File: config.mk
export PLATFORM = asap7
export DESIGN_NAME = ccr_branch_unit
export DESIGN_NICKNAME = d
export VERILOG_FILES = /design/src/rtl/ccr_branch_unit.sv
export SDC_FILE = /design/constraint.sdc
export NUM_CORES = 1
export LEC_CHECK = 0
export ABC_CLOCK_PERIOD_IN_PS = 617
export BUFFER_PORTS_ARGS = -buffer_cell BUFx3_ASAP7_75t_R
export CAP_MARGIN = 10
export CORE_AREA = 1 1 7.3 7.5
export CORNER = TC
export CTS_CLUSTER_DIAMETER = 8
export DETAILED_ROUTE_END_ITERATION = 8
export DIE_AREA = 0 0 8.3 8.5
export GPL_TIMING_DRIVEN = 1
export PLACE_DENSITY_LB_ADDON = 0.3
export SETUP_SLACK_MARGIN = 40.0
export SLEW_MARGIN = 20
export SYNTH_ARGS = -nofsm -noshare
export SYNTH_HDL_FRONTEND = slang
export SYNTH_SLANG_ARGS = --single-unit
File: constraint.sdc
# times in ps, capacitances in fF
create_clock -name clk -period 617 [get_ports clk]
set_input_delay 92.55 -clock clk [delete_from_list [all_inputs] [get_ports clk]]
set_output_delay 92.55 -clock clk [all_outputs]
set_load 2 [all_outputs]
File: src/rtl/ccr_branch_unit.sv
// ---------------------------------------------------------------------------
// ccr_branch_unit
//
// EX-stage condition-code and branch-resolution block sitting right after the
// 8-bit ALU. Keeps the condition-code register CCR = {V,C,N,Z}, updates it from
// every executed instruction, resolves JZ/JN/JC/JV/LOOP against the registered
// flags and presents a registered one-cycle branch request plus target to fetch.
//
// Optional feature (compile-time macro CCR_SAVE_EN):
//   defined   : int_save snapshots CCR into a shadow register, RTI restores it.
//   undefined : no shadow register, int_save is ignored, RTI leaves CCR alone.
//
// Ports
//   clk        in   1    rising-edge clock
//   rst        in   1    synchronous reset, active-high, overrides everything
//   ex_valid   in   1    instruction in EX is valid
//   stall      in   1    hold all state; br_taken drops next cycle
//   flush      in   1    kill the EX instruction (no flag update, no branch)
//   alu_op     in   OPW  operation code of the EX instruction
//   a          in   W    ALU operand A (LOOP counter value)
//   b          in   W    ALU operand B (jump target for branch ops)
//   result     in   W    ALU result of the EX instruction
//   int_save   in   1    interrupt entry, snapshot CCR (CCR_SAVE_EN only)
//   ccr        out  4    {V,C,N,Z}, registered
//   br_taken   out  1    registered one-cycle branch request
//   br_target  out  W    registered jump target, valid while br_taken=1
// ---------------------------------------------------------------------------
module ccr_branch_unit #(
    parameter int W   = 8,
    parameter int OPW = 5
) (
    input  logic           clk,
    input  logic           rst,
    input  logic           ex_valid,
    input  logic           stall,
    input  logic           flush,
    input  logic [OPW-1:0] alu_op,
    input  logic [W-1:0]   a,
    input  logic [W-1:0]   b,
    input  logic [W-1:0]   result,
    input  logic           int_save,
    output logic [3:0]     ccr,
    output logic           br_taken,
    output logic [W-1:0]   br_target
);

    localparam logic [OPW-1:0] OP_ADD  = 5'b00010;
    localparam logic [OPW-1:0] OP_SUB  = 5'b00011;
    localparam logic [OPW-1:0] OP_AND  = 5'b00100;
    localparam logic [OPW-1:0] OP_OR   = 5'b00101;
    localparam logic [OPW-1:0] OP_RLC  = 5'b00110;
    localparam logic [OPW-1:0] OP_RRC  = 5'b00111;
    localparam logic [OPW-1:0] OP_SETC = 5'b01000;
    localparam logic [OPW-1:0] OP_CLRC = 5'b01001;
    localparam logic [OPW-1:0] OP_NOT  = 5'b01110;
    localparam logic [OPW-1:0] OP_NEG  = 5'b01111;
    localparam logic [OPW-1:0] OP_INC  = 5'b10000;
    localparam logic [OPW-1:0] OP_DEC  = 5'b10001;
    localparam logic [OPW-1:0] OP_JZ   = 5'b10010;
    localparam logic [OPW-1:0] OP_JN   = 5'b10011;
    localparam logic [OPW-1:0] OP_JC   = 5'b10100;
    localparam logic [OPW-1:0] OP_JV   = 5'b10101;
    localparam logic [OPW-1:0] OP_LOOP = 5'b10110;
    localparam logic [OPW-1:0] OP_RTI  = 5'b11010;

    localparam logic [W-1:0] ALL_ONES = {W{1'b1}};
    localparam logic [W-1:0] ZERO     = {W{1'b0}};
    localparam logic [W-1:0] MAX_POS  = {1'b0, {(W-1){1'b1}}};
    localparam logic [W-1:0] MIN_NEG  = {1'b1, {(W-1){1'b0}}};
    localparam logic [W-1:0] ONE      = {{(W-1){1'b0}}, 1'b1};

    // CCR bit positions inside {V,C,N,Z}
    localparam int V_BIT = 3;
    localparam int C_BIT = 2;
    localparam int N_BIT = 1;
    localparam int Z_BIT = 0;

    logic [3:0]   ccr_r;
    logic         br_taken_r;
    logic [W-1:0] br_target_r;
    logic [3:0]   shadow_s;

    logic [3:0]   ccr_next_s;
    logic         taken_s;
    logic [W-1:0] target_next_s;
    logic [W:0]   sum_s;
    logic [W-1:0] loop_cnt_s;
    logic         z_res_s;
    logic         n_res_s;
    logic         exec_s;

    assign sum_s      = {1'b0, a} + {1'b0, b};
    assign loop_cnt_s = a - ONE;
    assign z_res_s    = (result == ZERO);
    assign n_res_s    = result[W-1];
    assign exec_s     = ex_valid && !flush;

`ifdef CCR_SAVE_EN
    logic [3:0] shadow_r;

    // Shadow CCR captured on interrupt entry whenever the pipe is not stalled
    always_ff @(posedge clk) begin
        if (rst) begin
            shadow_r <= 4'b0000;
        end else if (!stall && int_save) begin
            shadow_r <= ccr_r;
        end else begin
            shadow_r <= shadow_r;
        end
    end

    assign shadow_s = shadow_r;
`else
    logic int_save_unused_s;

    assign int_save_unused_s = int_save;
    assign shadow_s          = 4'b0000;
`endif

    // Next-state flags and branch decision for an unstalled cycle
    always_comb begin
        ccr_next_s    = ccr_r;
        taken_s       = 1'b0;
        target_next_s = br_target_r;
        if (exec_s) begin
            case (alu_op)
                OP_ADD: begin
                    ccr_next_s[Z_BIT] = z_res_s;
                    ccr_next_s[N_BIT] = n_res_s;
                    ccr_next_s[C_BIT] = sum_s[W];
                    ccr_next_s[V_BIT] = (a[W-1] == b[W-1]) && (result[W-1] != a[W-1]);
                end
                OP_SUB: begin
                    ccr_next_s[Z_BIT] = z_res_s;
                    ccr_next_s[N_BIT] = n_res_s;
                    ccr_next_s[C_BIT] = (a < b);
                    ccr_next_s[V_BIT] = (a[W-1] != b[W-1]) && (result[W-1] != a[W-1]);
                end
                OP_AND, OP_OR, OP_NOT, OP_NEG: begin
                    ccr_next_s[Z_BIT] = z_res_s;
                    ccr_next_s[N_BIT] = n_res_s;
                end
                OP_INC: begin
                    ccr_next_s[Z_BIT] = z_res_s;
                    ccr_next_s[N_BIT] = n_res_s;
                    ccr_next_s[C_BIT] = (b == ALL_ONES);
                    ccr_next_s[V_BIT] = (b == MAX_POS);
                end
                OP_DEC: begin
                    ccr_next_s[Z_BIT] = z_res_s;
                    ccr_next_s[N_BIT] = n_res_s;
                    ccr_next_s[C_BIT] = (b == ZERO);
                    ccr_next_s[V_BIT] = (b == MIN_NEG);
                end
                OP_SETC: ccr_next_s[C_BIT] = 1'b1;
                OP_CLRC: ccr_next_s[C_BIT] = 1'b0;
                OP_RLC:  ccr_next_s[C_BIT] = b[W-1];
                OP_RRC:  ccr_next_s[C_BIT] = b[0];
                // A taken conditional jump consumes (clears) the flag it tested
                OP_JZ: begin
                    taken_s           = ccr_r[Z_BIT];
                    ccr_next_s[Z_BIT] = 1'b0;
                end
                OP_JN: begin
                    taken_s           = ccr_r[N_BIT];
                    ccr_next_s[N_BIT] = 1'b0;
                end
                OP_JC: begin
                    taken_s           = ccr_r[C_BIT];
                    ccr_next_s[C_BIT] = 1'b0;
                end
                OP_JV: begin
                    taken_s           = ccr_r[V_BIT];
                    ccr_next_s[V_BIT] = 1'b0;
                end
                // Counter wraps, so a==0 decrements to all-ones and still loops
                OP_LOOP: taken_s = (loop_cnt_s != ZERO);
`ifdef CCR_SAVE_EN
                OP_RTI:  ccr_next_s = shadow_s;
`else
                OP_RTI:  ccr_next_s = ccr_r;
`endif
                default: ccr_next_s = ccr_r;
            endcase
            if (taken_s) begin
                target_next_s = b;
            end else begin
                target_next_s = br_target_r;
            end
        end else begin
            ccr_next_s    = ccr_r;
            taken_s       = 1'b0;
            target_next_s = br_target_r;
        end
    end

    // Architectural CCR and registered branch request/target
    always_ff @(posedge clk) begin
        if (rst) begin
            ccr_r       <= 4'b0000;
            br_taken_r  <= 1'b0;
            br_target_r <= ZERO;
        end else if (stall) begin
            ccr_r       <= ccr_r;
            br_taken_r  <= 1'b0;
            br_target_r <= br_target_r;
        end else begin
            ccr_r       <= ccr_next_s;
            br_taken_r  <= taken_s;
            br_target_r <= target_next_s;
        end
    end

    assign ccr       = ccr_r;
    assign br_taken  = br_taken_r;
    assign br_target = br_target_r;

endmodule

* Word-level counts from Yosys, hierarchy flattened
Index checks and enable logic that the tools add are counted.
** Storage, ports and cells
- Bits in registers :: 13
- Bits of input ports :: 35
- Output and inout port bits :: 13
- Word-level logic and storage cells :: 59
** Cells by class
- Add/sub/neg operators :: 2
- Order comparisons :: 1
- Equality and inequality tests :: 23
- Mux-type cells :: 6
- Bitwise operators :: 2
- Reduce and logical (&&, ||, !) cells :: 19
** Operators by type and width (count)
- $eq 5x5->1 const B :: 7
- $eq 5x3->1 const B :: 4
- $eq 5x4->1 const B :: 4
- $eq 8x8->1 const B :: 2
- $logic_not 8->1 :: 2
- $reduce_bool 8->1 :: 2
- $reduce_and 3->1 :: 5
- $eq 5x2->1 const B :: 2
- $pmux 1 s5 :: 2
- $add 8x8->9 :: 1
- $eq 8x7->1 const B :: 1
- $lt 8x8->1 :: 1
- $pmux 1 s8 :: 1
- $reduce_or 8->1 :: 1
- $sub 8x1->8 const B :: 1
- $reduce_bool 5->1 :: 1
- $pmux 1 s2 :: 2
- $reduce_bool 2->1 :: 2
- $logic_and 1x1->1 :: 3
- $reduce_or 3->1 :: 1
- $ne 1x1->1 :: 2
- $not 1->1 :: 2
- $reduce_or 2->1 :: 1
- $eq 1x1->1 :: 1
- other kinds (2) :: 2

* Logic depth before layout (Yosys ltp)
Gate-level depths: netlist of run 1.
- Depth in word-level cells :: 5
- Depth in mapped cells :: 9
- Gate-level depth less buffers :: 6

* Least setup slack after synthesis of run 1
OpenSTA, ideal clock, no wires.
- Kind :: input port to flip-flop
- Start point :: input alu_op[0]
- End point :: register br_target_r[7], in the netlist br_target[7]
- Library setup time :: 20.1 ps
- Arrival :: 300.1 ps
- Required time :: 596.9 ps
- Path slack :: 296.8 ps
- Cell stages on the path :: 9
- Path buffers :: 3
- Path through :: BUFx3 > NAND2x2 > OR4x1 > OA211x2 > AO21x1 > BUFx6f > BUFx12f > NAND2x1 > OA211x2
** On the way
- Word-level cells in the longest chain between the ends :: 4
- Elaborated cells on any way between the ends :: 8
- Classes of those cells :: eq/ne: 5; mux: 2; reduce/logical: 1
** Ends and longest elaborated chain
- start: declaration :: line 37 : input logic [OPW-1:0] alu_op,
- $eq 5x5->1 :: line 126 : case (alu_op)
- $pmux 1 s5 (*) :: line 126
- $mux 1 (*) :: line 125 : if (exec_s) begin
- $reduce_and 3->1 (no source line) (*)
- end signal: assignment :: line 206 : br_target_r <= br_target_r;
- end signal: assignment :: line 210 : br_target_r <= target_next_s;
- end: declaration :: line 80 : logic [W-1:0] br_target_r;
Mark *: on every way between the ends. The rest lies on a longest branch, timed or not. The select of a mux whose other input is x is not followed.
A chain may end at the register's enable or synchronous reset.

* Worst setup path in the final report of run 1
- Start point :: input alu_op[1]
- End point :: register br_target_r[1], in the netlist br_target[1]
Same word-level chain as after synthesis.

==> results.cfg, run 1 <==
[die]
io_pins = 48
die_area_sq_um = 70.6
fp.dieH_um = 8.50
core_sq_um = 38.9
dieWidth_um = 8.30
rows = 23
start_util = 0.499

[synthesis]
yosys-top-cells-count = 33 x INVx1, 18 x OA211x2, 15 x NAND2x1
ys_ff_latch = 13
async_reset_ff_frac = 0
yosysTopAreaCell = DFFHQNx1
synth_warnings = 1
yosys.cell_types.count = 36
synth_top_cell_area_share = 0.195
dominantRegCellSynth = DFFHQNx1
synthTopCellsByArea = DFFHQNx1 20%, OA211x2 11%, INVx1 7.4%, NAND2x1 6.8%, AO21x1 5.9%
synthesis.nets = 211
synth_most_common_cell = INVx1
netlist_instances = 176
syn_area_per_cell_sq_um = 0.110
netlist_area_sq_um = 19.4
yosysSeqAreaShare = 0.195

[global_routing]
grt-ovfl-total = 0
grt_start_max_net_pins = 18
grt_use_total = 0.0734
grt_pass1_wl_um = 669
grt_pass1_vias = 1586

[worst_setup_path]
r2r_setup_slack_ps = 337
crit_required_ps = 646
r2r_end = br_target[1]
path_class = in -> reg
arrival_ps = 343
endpoint_kind = flip-flop
reg2reg_depth = 6
r2r_start = ccr[3]
crit_fanout = 17
setup.worst_path.start = alu_op[1]
start_kind = primary input

[power_and_ir_drop]
clkPwrFrac = 0.231
p_int_w = 0.0000432
p_leak_nw = 21.6
combPwrFrac = 0.361
powerDensity_nw_per_um2 = 2600
seq_power_share = 0.407
switching_share = 0.305
p_sw_w = 0.0000190
ir_drop_uv = 895

[cells_and_area]
antenna_cells = 0
synthToLayoutAreaGrowth_pct = 23.3
drive_above_1_share = 0.438
fillers = 265
num-nets-final = 253

[hold_path]
worstHoldStart = rst
whs_path_depth = 2
hold_path.class = in -> reg
hold_end = br_taken

[cts]
cts_setup_buffers = 0
clk_pin_slew_worst_paths_ps = 23
clockBufferDepth = 2
clock-root-buffer = BUFx2
cts_buffers = 3
cts_hold_buf = 0
clk_latency_ps = 40
cts_tree = built
cts_resized = 0
htree_levels = 1
cts_sinks = 13

[route]
drt_wl_total_um = 393
vias = 1656
wl_m3_um = 188
routedWlPerCell_um = 1.49
top_layer = M5
wl_m4_um = 33
ant_nets = 0
via_per_inst = 6.30
drtIter0Drc = 29
first_pass_iters = 3
m2_length_um = 142
drc = 0

[sta]
finalCritPeriodShare = 0.509
drv_slew = 0
finalHoldViolations = 0
clock_skew_ps = 1.75
timing.slew.headroom = 0.549
finalSetupViolCount = 0
grt_setup_unrepaired = no
finalCriticalPeriod_ps = 314
layout_setup_ws_ps = 303
tightest_slew_ps = 144
fin_tns_setup_ps = 0
fmax_ghz = 3.19
hold_ws_ps = 62.6

[placed_design]
numPortBuffers = 46
dpl_worst_slack_ps = 255
hpwl_um = 324
routabilityCongestion = 0.465

[run]
drv_cap = 0

[run_status]
status = finished clean
metrics by stage:
step,power [W],cells,area [sq um],util
after detailed placement,0.0000489,259,23.7,0.608
after CTS,0.0000624,263,24.0,0.616
after global routing,0.0000642,263,24.0,0.616
final,0.0000623,263,24.0,0.616
after floorplan,0.0000413,176,19.4,-
after global placement,0.0000488,259,23.7,0.608
area by class of cell:
class,instances,area [sq um],share of cell area
multi-input combinational,120,12.9,0.539
inverter,34,1.59,0.0663
sequential,13,3.79,0.158
clock buffer,4,0.292,0.0122
timing repair buffer,46,4.02,0.168
tap,46,1.34,0.0560
cells in the final DEF (no fill, tap or decap), types with 2 or more instances in the layout:
| cell type | netlist | layout |
|---|---|---|
| NAND2x1 | 15 | 15 |
| BUFx3 | 1 | 46 |
| INVx1 | 33 | 33 |
| OR4x1 | 7 | 7 |
| AO22x1 | 3 | 3 |
| AND4x1 | 4 | 4 |
| AOI211x1 | 2 | 2 |
| OR5x1 | 6 | 6 |
| OR3x1 | 12 | 12 |
| AND2x2 | 6 | 6 |
| OR2x2 | 3 | 3 |
| XNOR2x2 | 4 | 4 |
| NOR2x1 | 5 | 5 |
| OAI21x1 | 3 | 3 |
| BUFx2 | 5 | 4 |
| OA21x2 | 3 | 3 |
| OA211x2 | 18 | 18 |
| DFFHQNx1 | 13 | 13 |
| XOR2x2 | 2 | 2 |
| OR4x2 | 2 | 2 |
| AO21x1 | 13 | 13 |
power by group through the flow:
| stage | Sequential [W] | Clock (W) | Combinational (W) |
|---|---|---|---|
| floorplan | 0.0000264 | 0 | 0.0000149 |
| global placement | 0.0000264 | 0 | 0.0000224 |
| detailed placement | 0.0000264 | 0 | 0.0000225 |
| CTS | 0.0000254 | 0.0000145 | 0.0000225 |
| global route | 0.0000254 | 0.0000152 | 0.0000236 |
| finish | 0.0000254 | 0.0000144 | 0.0000225 |
routing by layer:
metal | GRT usage | vias to the layer above
M3 | 0.145 | 84
M1 | - | 709
M4 | 0.0191 | 31
M7 | 0 | -
M6 | 0 | 0
M2 | 0.161 | 832
M5 | 0.0327 | 0
worst max path at each step:
stage	to	slack [ps]	depth (start not counted)
global placement	br_target[3]	255	7
finish	br_target[1]	303	7
global route	br_target[3]	289	7
detailed placement	br_target[1]	255	7
CTS	br_target[1]	304	7
floorplan	br_target[7]	297	9
flip-flops by register name (all words and copies together) (netlist names):
signal,count
br_target,8
br_taken,1
ccr,4
logic make-up (layout without fill, tap and decap cells):
kind of cell,Yosys count,count (layout),share of synthesized area
simple gates,65,65,0.325
compound gates,48,48,0.284
buf+inv,43,84,0.140
flops,13,13,0.195
xor+xnor,6,6,0.0495
fa+ha+maj,1,1,0.00676
worst max-delay path: stages:
cell and delay, ps:
BUFx3 29, INVx8 13, OR5x1 43, OA211x2 36, AO21x1 67, NAND2x1 26
OA211x2 30
(Power assumes the default switching activity.)
==> inputs of run 2 (changes only) <==
--- a/config.mk
+++ b/config.mk
@@ -5,7 +5,7 @@
 export SDC_FILE = /design/constraint.sdc
 export NUM_CORES = 1
 export LEC_CHECK = 0
-export ABC_CLOCK_PERIOD_IN_PS = 617
+export ABC_CLOCK_PERIOD_IN_PS = 310
 export BUFFER_PORTS_ARGS = -buffer_cell BUFx3_ASAP7_75t_R
 export CAP_MARGIN = 10
 export CORE_AREA = 1 1 7.3 7.5
==> constraint.sdc (replaced) <==
# times in ps, capacitances in fF
create_clock -name clk -period 310 [get_ports clk]
set_input_delay 46.5 -clock clk [delete_from_list [all_inputs] [get_ports clk]]
set_output_delay 46.5 -clock clk [all_outputs]
set_load 2 [all_outputs]
==> results.cfg, run 2 (synthesis gave the netlist of run 1 again) <==
[cells_and_area]
seq_area_sq_um = 3.79
final_common_cell = BUFx3
antenna_cells = 0
final_util = 0.620
drive_above_1_share = 0.440
synthToLayoutAreaGrowth_pct = 24.1
layout_common_cells = 46 x BUFx3, 33 x INVx1, 18 x OA211x2, 15 x NAND2x1
num-nets-final = 254
multi_input_area_sq_um = 12.9
largest_register_ffs = 8
fillers = 251
fin_cells = 264

[worst_setup_path]
arrival_ps = 277
crit_fanout = 17
endpoint_kind = flip-flop
r2r_start = ccr[3]
r2r_setup_slack_ps = 63
reg2reg_depth = 7
r2r_end = br_target[2]
start_kind = flip-flop
path_class = reg -> reg
crit_required_ps = 340

[placed_design]
placed_cells = 260
numPortBuffers = 46
routabilityCongestion = 0.465
dpl_worst_slack_ps = 26.4
hpwl_um = 321

[power_and_ir_drop]
powerDensity_nw_per_um2 = 5140
p_leak_nw = 22.0
ir_drop_uv = 1980
power.total_w = 0.000124

[route]
drc = 0
first_pass_iters = 2
drtIter0Drc = 62
wl_m3_um = 179
top_layer = M5
ant_nets = 0
drt_wl_total_um = 392
routedWlPerCell_um = 1.48
via_per_inst = 6.43
m2_length_um = 142
vias = 1698
wl_m4_um = 40

[hold_path]
hold_path.class = in -> reg
whs_path_depth = 2
worstHoldStart = rst
hold_end = br_taken

[sta]
layout_setup_ws_ps = 62.6
fmax_ghz = 4.04
finalHoldViolations = 0
tightest_slew_ps = 55.2
finalCritPeriodShare = 0.798
finalSetupViolCount = 0
timing.slew.headroom = 0.827
drv_slew = 0
fin_tns_setup_ps = 0
grt_setup_unrepaired = no
clock_skew_ps = 2.63
finalCriticalPeriod_ps = 247

[die]
start_util = 0.499
core_sq_um = 38.9
dieWidth_um = 8.30
io_pins = 48
rows = 23
die_area_sq_um = 70.6
fp.dieH_um = 8.50

[run]
drv_cap = 0

[global_routing]
grt-ovfl-total = 0
grt_start_max_net_pins = 18
grt_use_total = 0.0729
grt_pass1_wl_um = 660
grt_pass1_vias = 1616

[cts]
cts_sinks = 13
cts_buffers = 3
clockBufferDepth = 2
clk_latency_ps = 41
cts_tree = built
clock-root-buffer = BUFx2
clk_pin_slew_worst_paths_ps = 24
cts_hold_buf = 0
htree_levels = 1
cts_resized = 0
cts_setup_buffers = 0

[run_status]
status = finished clean
==> run 2: final cells by class <==
| type | instances | area share |
|---|---|---|
| multi-input cells | 120 | 0.536 |
| repair buffers | 47 | 0.173 |
| flip-flops and latches | 13 | 0.157 |
| well taps | 46 | 0.0557 |
| clock buffers | 4 | 0.0121 |
| inverters | 34 | 0.0659 |
==> run 2: how the worst max path moves through the flow <==
stage | startpoint | endpoint | slack (ps) | cells after the start
after detailed placement | alu_op[1] | ccr[0] | 26 | 7
after global placement | alu_op[1] | ccr[0] | 27 | 7
final | ccr[3] | br_target[2] | 63 | 7
after CTS | ccr[3] | br_target[6] | 64 | 7
after floorplan | alu_op[1] | br_target[7] | 40 | 9
after global routing | ccr[0] | br_target[0] | 55 | 6
==> run 2: metrics by stage <==
stage	hold WS, ps	area [sq um]
floorplan	43.7	19.5
global placement	63.5	23.8
detailed placement	63.8	23.8
CTS	15.9	24.1
global route	15.1	24.1
finish	15.8	24.1
==> run 2: report_power, final <==
part	leakage (nW)	switching, W	internal [W]
logic	18.9	0.0000218	0.0000229
clock network	0.273	0.0000156	0.0000131
registers	2.85	0.000000378	0.0000501
total	22.0	0.0000378	0.0000861
==> run 2: critical path, stage by stage (launching register included) <==
cell	delay [ps]
DFFHQNx1	63
AND2x2	28
AO21x1	22
OA211x2	31
AO21x1	24
BUFx6f	26
NAND2x1	13
OA211x2	28
==> run 2: routing by layer <==
metal  vias to the layer above  track usage
M1                         711            -
M2                         840        0.153
M3                         113        0.139
M4                          34       0.0244
M5                           0       0.0429
M6                           0            0
M7                           -            0
==> inputs of run 3 (changes only) <==
--- a/config.mk
+++ b/config.mk
@@ -5,7 +5,7 @@
 export SDC_FILE = /design/constraint.sdc
 export NUM_CORES = 1
 export LEC_CHECK = 0
-export ABC_CLOCK_PERIOD_IN_PS = 310
+export ABC_CLOCK_PERIOD_IN_PS = 242
 export BUFFER_PORTS_ARGS = -buffer_cell BUFx3_ASAP7_75t_R
 export CAP_MARGIN = 10
 export CORE_AREA = 1 1 7.3 7.5
==> constraint.sdc (replaced) <==
# times in ps, capacitances in fF
create_clock -name clk -period 242 [get_ports clk]
set_input_delay 36.3 -clock clk [delete_from_list [all_inputs] [get_ports clk]]
set_output_delay 36.3 -clock clk [all_outputs]
set_load 2 [all_outputs]
==> results.cfg, run 3 (synthesis gave the netlist of run 1 again) <==
[route]
via_per_inst = 6.30
vias = 1832
routedWlPerCell_um = 1.51
drtIter0Drc = 46
m2_length_um = 155
wl_m4_um = 49
drc = 0
drt_wl_total_um = 438
first_pass_iters = 2
ant_nets = 0
wl_m3_um = 207

[sta]
grt_setup_unrepaired = yes
finalCriticalPeriod_ps = 242
finalCritPeriodShare = 1.00
layout_setup_ws_ps = -0.446
finalSetupViolCount = 1
drv_slew = 0
fmax_ghz = 4.12
finalHoldViolations = 0
fin_tns_setup_ps = -0.446
timing.slew.headroom = 0.825
tightest_slew_ps = 56.0
clock_skew_ps = 3.00

[worst_setup_path]
r2r_setup_slack_ps = -0.4
cp.buffers_inverters = 1
cp_top_family = compound AO/OA/AOI/OAI gates
worst_path_most_repeated_cell = OA211x2
crit_fanout = 8
start_kind = flip-flop
endpoint_kind = flip-flop
path_class = reg -> reg
r2r_start = ccr[0]
crit_required_ps = 271
critPathMaxStageDelay_ps = 58
reg2reg_depth = 6
cp_cell_sequence = OR5x1 -> OA211x2 -> AO21x1 -> BUFx6f -> NAND2x1 -> OA211x2
cpMaxStageDelayCell = DFFHQNx1
arrival_ps = 271
r2r_end = br_target[5]

[cells_and_area]
synthToLayoutAreaGrowth_pct = 40.5
fillers = 226
drive_above_1_share = 0.514
num-nets-final = 281
final_common_cell = BUFx3
antenna_cells = 0
largest_register_ffs = 8
layout_common_cells = 62 x BUFx3, 30 x INVx1, 18 x OA211x2, 15 x NAND2x1

[cts]
cts_tree = built
clock-root-buffer = BUFx2
cts_sinks = 13
clk_latency_ps = 41
clockBufferDepth = 2
clk_pin_slew_worst_paths_ps = 23
cts_buffers = 3
cts_hold_buf = 0
htree_levels = 1

[power_and_ir_drop]
combPwrFrac = 0.411
powerDensity_nw_per_um2 = 6270
switching_share = 0.294
ir_drop_uv = 2340
p_leak_nw = 26.9
p_int_w = 0.000121
clkPwrFrac = 0.211
seq_power_share = 0.378
p_sw_w = 0.0000503

[die]
die_area_sq_um = 70.6
rows = 23
fp.dieH_um = 8.50
dieWidth_um = 8.30
core_sq_um = 38.9
io_pins = 48
start_util = 0.499

[hold_path]
whs_path_depth = 2
worstHoldStart = rst
hold_path.class = in -> reg
hold_end = br_taken

[global_routing]
grt_pass1_vias = 1755
grt-ovfl-total = 0
grt_use_total = 0.0785
grt_pass1_wl_um = 714
grt_start_max_net_pins = 17

[placed_design]
routabilityCongestion = 0.491
hpwl_um = 356
dpl_worst_slack_ps = -20.7
numPortBuffers = 46

[run_status]
status = finished, violations left
violations = negative setup slack

[run]
drv_cap = 0
==> run 3: changes by cell type in the layout (fill, tap and decap cells not counted), sizes merged <==
| cell | change |
|---|---|
| BUF | +27 |
==> run 3: repair_timing <==
| item | 4_1_cts | 5_1_grt |
|---|---|---|
| cloned | 0 | 1 |
| endpoints found under the hold margin | 0 | 0 |
| pin swaps | 1 | 17 |
| resized for setup | 7 | 15 |
| setup endpoints to repair | 13 | 13 |
| setup buffers | 1 | 1 |
==> run 3: worst max-delay path by stage <==
stage                         start           end  slack, ps  depth (start not counted)
after floorplan           alu_op[1]  br_target[7]        -18                          9
after global placement    alu_op[1]  br_target[5]        -19                          8
after detailed placement  alu_op[1]  br_target[4]        -21                          8
after CTS                    ccr[3]  br_target[7]          1                          7
after global routing         ccr[3]  br_target[5]         -9                          7
final                        ccr[0]  br_target[5]       -0.4                          6
==> run 3: power groups by stage <==
stage                clock, W  combinational (W)  sequential, W
floorplan                   0          0.0000391      0.0000673
global placement            0          0.0000655      0.0000673
detailed placement          0          0.0000658      0.0000673
CTS                 0.0000361          0.0000673      0.0000646
global route        0.0000381          0.0000734      0.0000646
finish              0.0000361          0.0000703      0.0000646
==> run 3: through the flow <==
step	hold slack (ps)	power, W	instances	cell area, sq um	util
4_1_cts	5.95	0.000168	289	26.6	0.683
2_1_floorplan	33.5	0.000106	176	19.6	-
3_5_place_dp	53.2	0.000133	284	26.0	0.668
5_1_grt	4.71	0.000176	291	27.3	0.702
6_report	5.20	0.000171	291	27.3	0.702
3_3_place_gp	52.6	0.000133	284	26.0	0.668
==> run 3: worst register-to-register path: stages (launching register included) <==
cell	delay, ps
DFFHQNx1	58
OR5x1	40
OA211x2	36
AO21x1	28
BUFx6f	26
NAND2x1	15
OA211x2	28
==> run 3: per-layer routing <==
layer	global-route usage	up-vias	share of wire
M2	0.177	899	0.35
M3	0.152	134	0.47
M7	0	-	0
M5	0.0333	0	0.057
M6	0	0	0
M4	0.0208	34	0.11
M1	-	765	-
==> run 3: layout make-up <==
cell class	instances	area [sq um]	share of cell area
inverters	34	1.63	0.0598
multi-input cells	120	12.9	0.473
clock buffers	4	0.292	0.0107
well taps	46	1.34	0.0491
flip-flops and latches	13	3.79	0.139
repair buffers	74	7.32	0.268
